`src/rtl/rf_dump_streamer.sv`:
```
// Register-file dump streamer: snapshots 32 CPU registers on start and streams
// them out over a valid/ready port, optionally only those changed since the last dump.
module rf_dump_streamer #(
  parameter bit CHANGED_ONLY = 1'b0
) (
  input  logic        clk,
  input  logic        reset,
  input  logic        start,
  input  logic [31:0] RF_data0,
  input  logic [31:0] RF_data1,
  input  logic [31:0] RF_data2,
  input  logic [31:0] RF_data3,
  input  logic [31:0] RF_data4,
  input  logic [31:0] RF_data5,
  input  logic [31:0] RF_data6,
  input  logic [31:0] RF_data7,
  input  logic [31:0] RF_data8,
  input  logic [31:0] RF_data9,
  input  logic [31:0] RF_data10,
  input  logic [31:0] RF_data11,
  input  logic [31:0] RF_data12,
  input  logic [31:0] RF_data13,
  input  logic [31:0] RF_data14,
  input  logic [31:0] RF_data15,
  input  logic [31:0] RF_data16,
  input  logic [31:0] RF_data17,
  input  logic [31:0] RF_data18,
  input  logic [31:0] RF_data19,
  input  logic [31:0] RF_data20,
  input  logic [31:0] RF_data21,
  input  logic [31:0] RF_data22,
  input  logic [31:0] RF_data23,
  input  logic [31:0] RF_data24,
  input  logic [31:0] RF_data25,
  input  logic [31:0] RF_data26,
  input  logic [31:0] RF_data27,
  input  logic [31:0] RF_data28,
  input  logic [31:0] RF_data29,
  input  logic [31:0] RF_data30,
  input  logic [31:0] RF_data31,
  output logic        out_valid,
  input  logic        out_ready,
  output logic [4:0]  out_idx,
  output logic [31:0] out_data,
  output logic        busy,
  output logic        done
);

  localparam int unsigned NUM_REGS = 32;
  localparam int unsigned DATA_W   = 32;
  localparam int unsigned IDX_W    = 5;

  typedef enum logic [1:0] {
    S_IDLE,
    S_SEND,
    S_DONE
  } state_t;

  state_t             state_q, state_d;
  logic [IDX_W-1:0]   idx_q, idx_d;
  logic               prev_valid_q;
  logic [DATA_W-1:0]  snap_q [NUM_REGS];
  logic [DATA_W-1:0]  prev_q [NUM_REGS];
  logic [DATA_W-1:0]  rf_live [NUM_REGS];
  logic               sendable_c;
  logic               capture_c;
  logic               commit_c;

  assign rf_live[0]  = RF_data0;
  assign rf_live[1]  = RF_data1;
  assign rf_live[2]  = RF_data2;
  assign rf_live[3]  = RF_data3;
  assign rf_live[4]  = RF_data4;
  assign rf_live[5]  = RF_data5;
  assign rf_live[6]  = RF_data6;
  assign rf_live[7]  = RF_data7;
  assign rf_live[8]  = RF_data8;
  assign rf_live[9]  = RF_data9;
  assign rf_live[10] = RF_data10;
  assign rf_live[11] = RF_data11;
  assign rf_live[12] = RF_data12;
  assign rf_live[13] = RF_data13;
  assign rf_live[14] = RF_data14;
  assign rf_live[15] = RF_data15;
  assign rf_live[16] = RF_data16;
  assign rf_live[17] = RF_data17;
  assign rf_live[18] = RF_data18;
  assign rf_live[19] = RF_data19;
  assign rf_live[20] = RF_data20;
  assign rf_live[21] = RF_data21;
  assign rf_live[22] = RF_data22;
  assign rf_live[23] = RF_data23;
  assign rf_live[24] = RF_data24;
  assign rf_live[25] = RF_data25;
  assign rf_live[26] = RF_data26;
  assign rf_live[27] = RF_data27;
  assign rf_live[28] = RF_data28;
  assign rf_live[29] = RF_data29;
  assign rf_live[30] = RF_data30;
  assign rf_live[31] = RF_data31;

  // Without a valid previous dump every entry must go out.
  assign sendable_c = !CHANGED_ONLY || !prev_valid_q || (snap_q[idx_q] != prev_q[idx_q]);

  assign out_valid = (state_q == S_SEND) && sendable_c;
  assign out_idx   = idx_q;
  assign out_data  = snap_q[idx_q];
  assign busy      = (state_q != S_IDLE);
  assign done      = (state_q == S_DONE);

  // Next-state and control decode.
  always_comb begin
    state_d   = state_q;
    idx_d     = idx_q;
    capture_c = 1'b0;
    commit_c  = 1'b0;
    case (state_q)
      S_IDLE: begin
        if (start) begin
          capture_c = 1'b1;
          idx_d     = '0;
          state_d   = S_SEND;
        end
      end
      S_SEND: begin
        // Unsendable entries are skipped without waiting for the consumer.
        if (!sendable_c || out_ready) begin
          if (idx_q == IDX_W'(NUM_REGS - 1)) begin
            state_d = S_DONE;
          end else begin
            idx_d = idx_q + IDX_W'(1);
          end
        end
      end
      S_DONE: begin
        commit_c = 1'b1;
        state_d  = S_IDLE;
      end
      default: state_d = S_IDLE;
    endcase
  end

  // Control state register.
  always_ff @(posedge clk) begin
    if (reset) begin
      state_q      <= S_IDLE;
      idx_q        <= '0;
      prev_valid_q <= 1'b0;
    end else begin
      state_q <= state_d;
      idx_q   <= idx_d;
      if (commit_c) begin
        prev_valid_q <= 1'b1;
      end
    end
  end

  // Snapshot and history storage; left unreset, gated so reset blocks any update.
  always_ff @(posedge clk) begin
    for (int i = 0; i < NUM_REGS; i++) begin
      if (capture_c && !reset) begin
        snap_q[i] <= rf_live[i];
      end
      if (commit_c && !reset) begin
        prev_q[i] <= snap_q[i];
      end
    end
  end

endmodule

```
`config.mk`:
```
export PLATFORM = ihp-sg13g2
export DESIGN_NAME = rf_dump_streamer
export DESIGN_NICKNAME = d
export VERILOG_FILES = /design/src/rtl/rf_dump_streamer.sv
export SDC_FILE = /design/constraint.sdc
export NUM_CORES = 1
export LEC_CHECK = 0
export BUFFER_PORTS_ARGS = -buffer_cell sg13g2_buf_1
export CAP_MARGIN = 20
export CORE_ASPECT_RATIO = 0.9
export CORE_UTILIZATION = 25
export DETAILED_ROUTE_END_ITERATION = 8
export PLACE_DENSITY_LB_ADDON = 0.1
export SYNTH_ARGS = -nofsm -noshare
export SYNTH_HDL_FRONTEND = slang
export SYNTH_SLANG_ARGS = --single-unit
```
`constraint.sdc`:
```
create_clock -name clk -period 2.4 [get_ports clk]
set_input_delay 0.48 -clock clk [delete_from_list [all_inputs] [get_ports clk]]
set_output_delay 0.48 -clock clk [all_outputs]
set_load 0.005 [all_outputs]
```
==> results of run 1 <==
==> registers in the layout, indices dropped and copies added, names as in the netlist, named ones only <==
name / cells
out_idx: 5
snap_q: 1024
state_q: 2
==> cell type report <==
type | count | area [µm²] | share of cell area [%]
Clock buffer | 181 | 8210 | 6.888
Sequential cell | 1036 | 50760 | 42.59
Clock inverter | 1 | 10.89 | 0.009134
Antenna cell | 5 | 27.22 | 0.02283
Tie cell | 1036 | 7519 | 6.308
Inverter | 7 | 38.10 | 0.03197
Timing Repair Buffer | 1835 | 19860 | 16.66
Multi-Input combinational cell | 1871 | 32760 | 27.49
==> metal layers <==
| metal | vias to the layer above | part of all wire [%] | GRT usage, % |
|---|---|---|---|
| Metal1 | 17240 | - | - |
| Metal2 | 15675 | 50 | 21.24 |
| Metal3 | 352 | 49 | 17.13 |
| Metal4 | 66 | 0.81 | 0 |
| Metal5 | - | 0.15 | 0 |
==> through the flow <==
stage                     util [%]  instances  setup TNS (ps)  hold slack (ps)
after floorplan                  -       4194               0            294.6
after global placement       29.40       5443           -1225            308.3
after detailed placement     29.40       5443           -1422            309.2
after CTS                    32.40       5655          -10620            30.07
after global routing         34.14       5970          -13000          -0.4048
final                        34.14       5972           -3684            228.9
==> kinds of logic after synthesis <==
logic type             after synthesis  share of synthesized area [%]
muxes                             1411                          32.16
buffers and inverters              251                          5.039
AOI/OAI and AO/OA                  131                          1.492
and+or+nand+nor                    329                          3.483
other                                1                       0.008267
DFF                               1036                          57.81
==> repair_timing <==
item	in CTS	in global routing
endpoints found under the setup margin	32	32
hold buffers	0	282
endpoints found under the hold margin	0	282
resized for setup	313	141
pin swaps	77	83
setup buffers	35	37
==> synth_stat cells (all sizes together) (9+ instances only) <==
library cell  count
mux4            132
buf             244
nor2            182
dfrbpq         1036
o21ai            60
mux2           1279
nand2            11
a22oi            61
or4              60
nor2b             9
nand4            32
==> worst max-delay path, stage by stage, from the launching register on <==
cell and delay (ps):
dfrbpq_2 270, buf_16 130, buf_16 80, buf_2 110, mux4_1 250, a22oi_1 200, nand4_1 600, buf_8 220
==> power by group <==
group | internal, µW | total [µW] | switching [µW]
Combinational | 3610 | 6110 | 2500
Sequential | 27400 | 28700 | 1280
Clock | 11000 | 16900 | 5860
Total | 42000 | 51600 | 9630
==> final timing paths <==
path	from	to	cells past startpoint
max	flop	out_data[14]	7
min	RF_data31[4]	snap_q[31][4]	2
max reg2reg	state_q[1]	snap_q[5][13]	8
min reg2reg	snap_q[4][25]	snap_q[4][25]	1
==> impl_metrics.toml, run 1 <==
[die]
dieWidth_um = 659.6
core_area_um2 = 349100
io-pin-count = 1068
dieHeight_um = 597.2
dieArea_um2 = 393900
rows = 148
start_util_pct = 25.15
tap_cells = 0

[synth]
synth_area_leaders = "dfrbpq_1 (58%), mux2_1 (26%), mux4_1 (5.7%)"
ys.warnings.count = 1
syn-cell-area_um2 = 87790
ys_seq_elements = 1036
synth_flop_cell = "dfrbpq_1"
synth_top_area_share_pct = 57.81
synth_cell_type_count = 30
synth_top_area_cell = "dfrbpq_1"
yosysSeqAreaShare_pct = 57.81
syn-instance-count = 3159
avgSynthCellArea_um2 = 27.79

[place]
dp_slack_ps = -351.8
port_buffers = 1067
hpwl_mm = 255.9
place_area_um2 = 102600
routabilityCongestion = 0.5684

[clocking]
cts_made_buffers = 179
cts_max_level = 5
cts_tree = "done"
cts_root_buffer = "buf_16"
clk_latency_ps = 460
cts.sinks = 1036
cts_max_path_buffers = 4
clk_pin_slew_ps = 30

[timing]
setup_slack_ps = -371.7
rsz0062_at_grt = "yes"
clock_skew_ps = 33.19
max_freq_mhz = 360.8
slew_headroom_pct = 73.96
period_share_pct = 115.5
setup_viol = 25
post-route-min-period_ps = 2772
finalHoldViolCount = 0
tightest_slew_ps = 652.9
maxSlewViolCount = 0
drv_fanout = 1

[global_routing]
overflow = 0
grt_max_degree = 17
antenna_found_initial = 74
grt_pass1_wl_mm = 384.8
grt_usage_pct = 9.527
grt_pass1_vias = 36162

[outcome]
failed_checks = "fanout limit, setup timing"
status = "finished with violations"

[layout]
fin_area_um2 = 119200
n_fill_cell = 21836
area_growth_pct = 35.77
drive_gt1_share_pct = 9.201
final_cell_mix = "buf_1 (1,263), mux2_1 (1,256), tiehi (1,036)"
layout_commonest_cell = "buf_1"
layout.nets = 6994

[setup_path]
arrival_ps = 2290
cp-end-kind = "primary output"
reg2reg_slack_ps = 690
critPathMaxFanout = 6
startpoint_type = "flop"
worst_ep_required_time_ps = 1920
critPathKind = "reg2out"

[hold_path]
hold_class = "in2reg"

[routing]
wl_per_cell_um = 50.48
viasPerCell = 5.582
wl_metal4_mm = 2.438
wirelength_mm = 301.4
metal3_length_mm = 147.3
wl_metal2_mm = 151.3
vias = 33333
firstDrtPassIters = 4
drc = 0
ant_nets = 0
drt_iter0_markers = 1409

[power]
power_leakage_uw = 15.27
ir_worst_vdd_v = 0.01079
cellPowerDensity_nw_per_um2 = 433.3
totalPowerFinal_uw = 51650

[job]
max-cap-violations = 0
Note: power is estimated with default switching activity, not from simulation.
==> run 2, diff against run 1 <==
Settings changed: MAX_ROUTING_LAYER set to Metal4.
==> run 2 against run 1 <==
The flow still finishes with violations (fanout limit, setup timing). Clock power hardly changed. Count of clock-buffer cells in the layout stayed put. Core utilization is essentially flat. Power barely moved. Final area is 0.14% higher. Highest routed layer is now Metal4.
==> impl_metrics.toml, run 2 (synthesis gave the netlist of run 1 again) <==
[layout]
multi_input_area_um2 = 32740
layout.nets = 6991
n_fill_cell = 21801
fin_area_um2 = 119400
largest_reg_flops = 1024
drive_gt1_share_pct = 8.987
top_register = "snap_q"
layout_commonest_cell = "buf_1"
final_cells = 6004
seq_area_um2 = 50760
final_cell_mix = "buf_1 (1,260), mux2_1 (1,259), tiehi (1,036)"
area_growth_pct = 35.96
fin_util_pct = 34.19

[setup_path]
max_stage_delay_ps = 570
cp-end-kind = "primary output"
arrival_ps = 2320
path_cells = "buf_8 > buf_16 > buf_2 > buf_8 > buf_16 > mux2_1 > nor2_2 > or4_1 > nand4_1 > buf_8"
worst_ep_required_time_ps = 1920
cp_slowest_cell = "nand4_1"
r2r_start = "state_q[1]"
critPathKind = "reg2out"
critPathMaxFanout = 8
crit_top_cell = "buf_8"
startpoint_type = "flop"

[routing]
firstDrtPassIters = 5
viasPerCell = 5.550
vias = 33324
wl_per_cell_um = 50.23
drc = 0
drt_iter0_markers = 1446
wirelength_mm = 301.6
ant_nets = 0

[die]
io-pin-count = 1068
core_area_um2 = 349100
start_util_pct = 25.15
tap_cells = 0
dieHeight_um = 597.2
dieArea_um2 = 393900
rows = 148
dieWidth_um = 659.6

[job]
max-cap-violations = 0

[clocking]
cts.sinks = 1036
clk_latency_ps = 460
cts_made_buffers = 179
cts_tree = "done"
cts_max_level = 5
clk_pin_slew_ps = 30
cts_max_path_buffers = 4
cts_root_buffer = "buf_16"

[power]
swShare_pct = 18.63
p_clk_share_pct = 32.6
netSwitchingPower_uw = 9625
power_leakage_uw = 15.27
cellPowerDensity_nw_per_um2 = 432.8
seqPwrFrac_pct = 55.5
ir_worst_vdd_v = 0.01084
p_comb_share_pct = 11.8
intPower_uw = 42010

[outcome]
status = "finished with violations"
failed_checks = "fanout limit, setup timing"

[global_routing]
antenna_found_initial = 73
grt_usage_pct = 13.11
grt_max_degree = 17
grt_pass1_wl_mm = 384.7
overflow = 0
grt_pass1_vias = 36316

[timing]
max_freq_mhz = 356.8
post-route-min-period_ps = 2803
tightest_slew_ps = 644.0
clock_skew_ps = 36.88
finalHoldViolCount = 0
setup_viol = 26
slew_headroom_pct = 74.31
rsz0062_at_grt = "yes"
drv_fanout = 1
setup_slack_ps = -402.7
maxSlewViolCount = 0
period_share_pct = 116.8

[place]
port_buffers = 1067
dp.cells = 5443
routabilityCongestion = 0.7130
place_area_um2 = 102600
hpwl_mm = 255.9

[hold_path]
min_from = "RF_data19[20]"
hold_class = "in2reg"
## run 2: cell count changes in the layout (fill, tap and decap cells not counted), sizes merged
cell and change:
buf -9, dlygate4sd3 +6, antennanp +35
## run 2: path summary, 6_finish.rpt
kind	slack, ps	endpoint	cells past startpoint
worst max-delay path	-400	out_data[14]	10
worst min-delay path	230	snap_q[19][20]	2
worst max register to register	680	snap_q[5][13]	8
worst min register to register	310	snap_q[2][10]	1
## run 2: critical path: cells and delay by family, from the launching register on
kind / cells / cell delay, ps
simple gates: 3 / 790
flops: 1 / 230
mux: 1 / 190
buf+inv: 6 / 670
## run 2: metrics by stage
step	power, µW	setup slack (ps)	hold slack, ps	TNS (ps)
global route	53440	-611.9	0.3825	-13050
global placement	34550	-336.0	308.3	-1225
CTS	51600	-575.1	30.07	-10620
floorplan	32090	911.7	294.6	0
detailed placement	34480	-351.8	309.2	-1422
finish	51650	-402.7	225.0	-3663
## run 2: final cells by class
type | instances | area share, %
inverter | 7 | 0.03192
timing repair buffer | 1832 | 16.64
clock buffer | 181 | 6.879
antenna | 40 | 0.1824
clock inverter | 1 | 0.009121
sequential | 1036 | 42.53
multi-input combinational | 1871 | 27.43
tie | 1036 | 6.300
## run 2: what timing repair did
action	in CTS	in global routing
endpoints found under the setup margin	32	32
pin swaps	77	72
setup buffers	35	25
resized for setup	313	120
endpoints found under the hold margin	0	288
hold buffers	0	288
## run 2: metal layers
metal   vias to the layer above  track usage (%)  routed length [µm]
Metal5                        -                -                   0
Metal4                        0                0                2617
Metal3                      304            17.14              147700
Metal2                    15744            21.22              151300
Metal1                    17276                -                   -
## run 2: power groups by stage
stage / clock [µW] / combinational [µW] / sequential (µW)
3_5_place_dp: 0 / 5610 / 28900
6_report: 16900 / 6120 / 28700
5_1_grt: 17800 / 6690 / 29000
3_3_place_gp: 0 / 5640 / 28900
4_1_cts: 17100 / 5810 / 28700
2_1_floorplan: 0 / 3840 / 28200
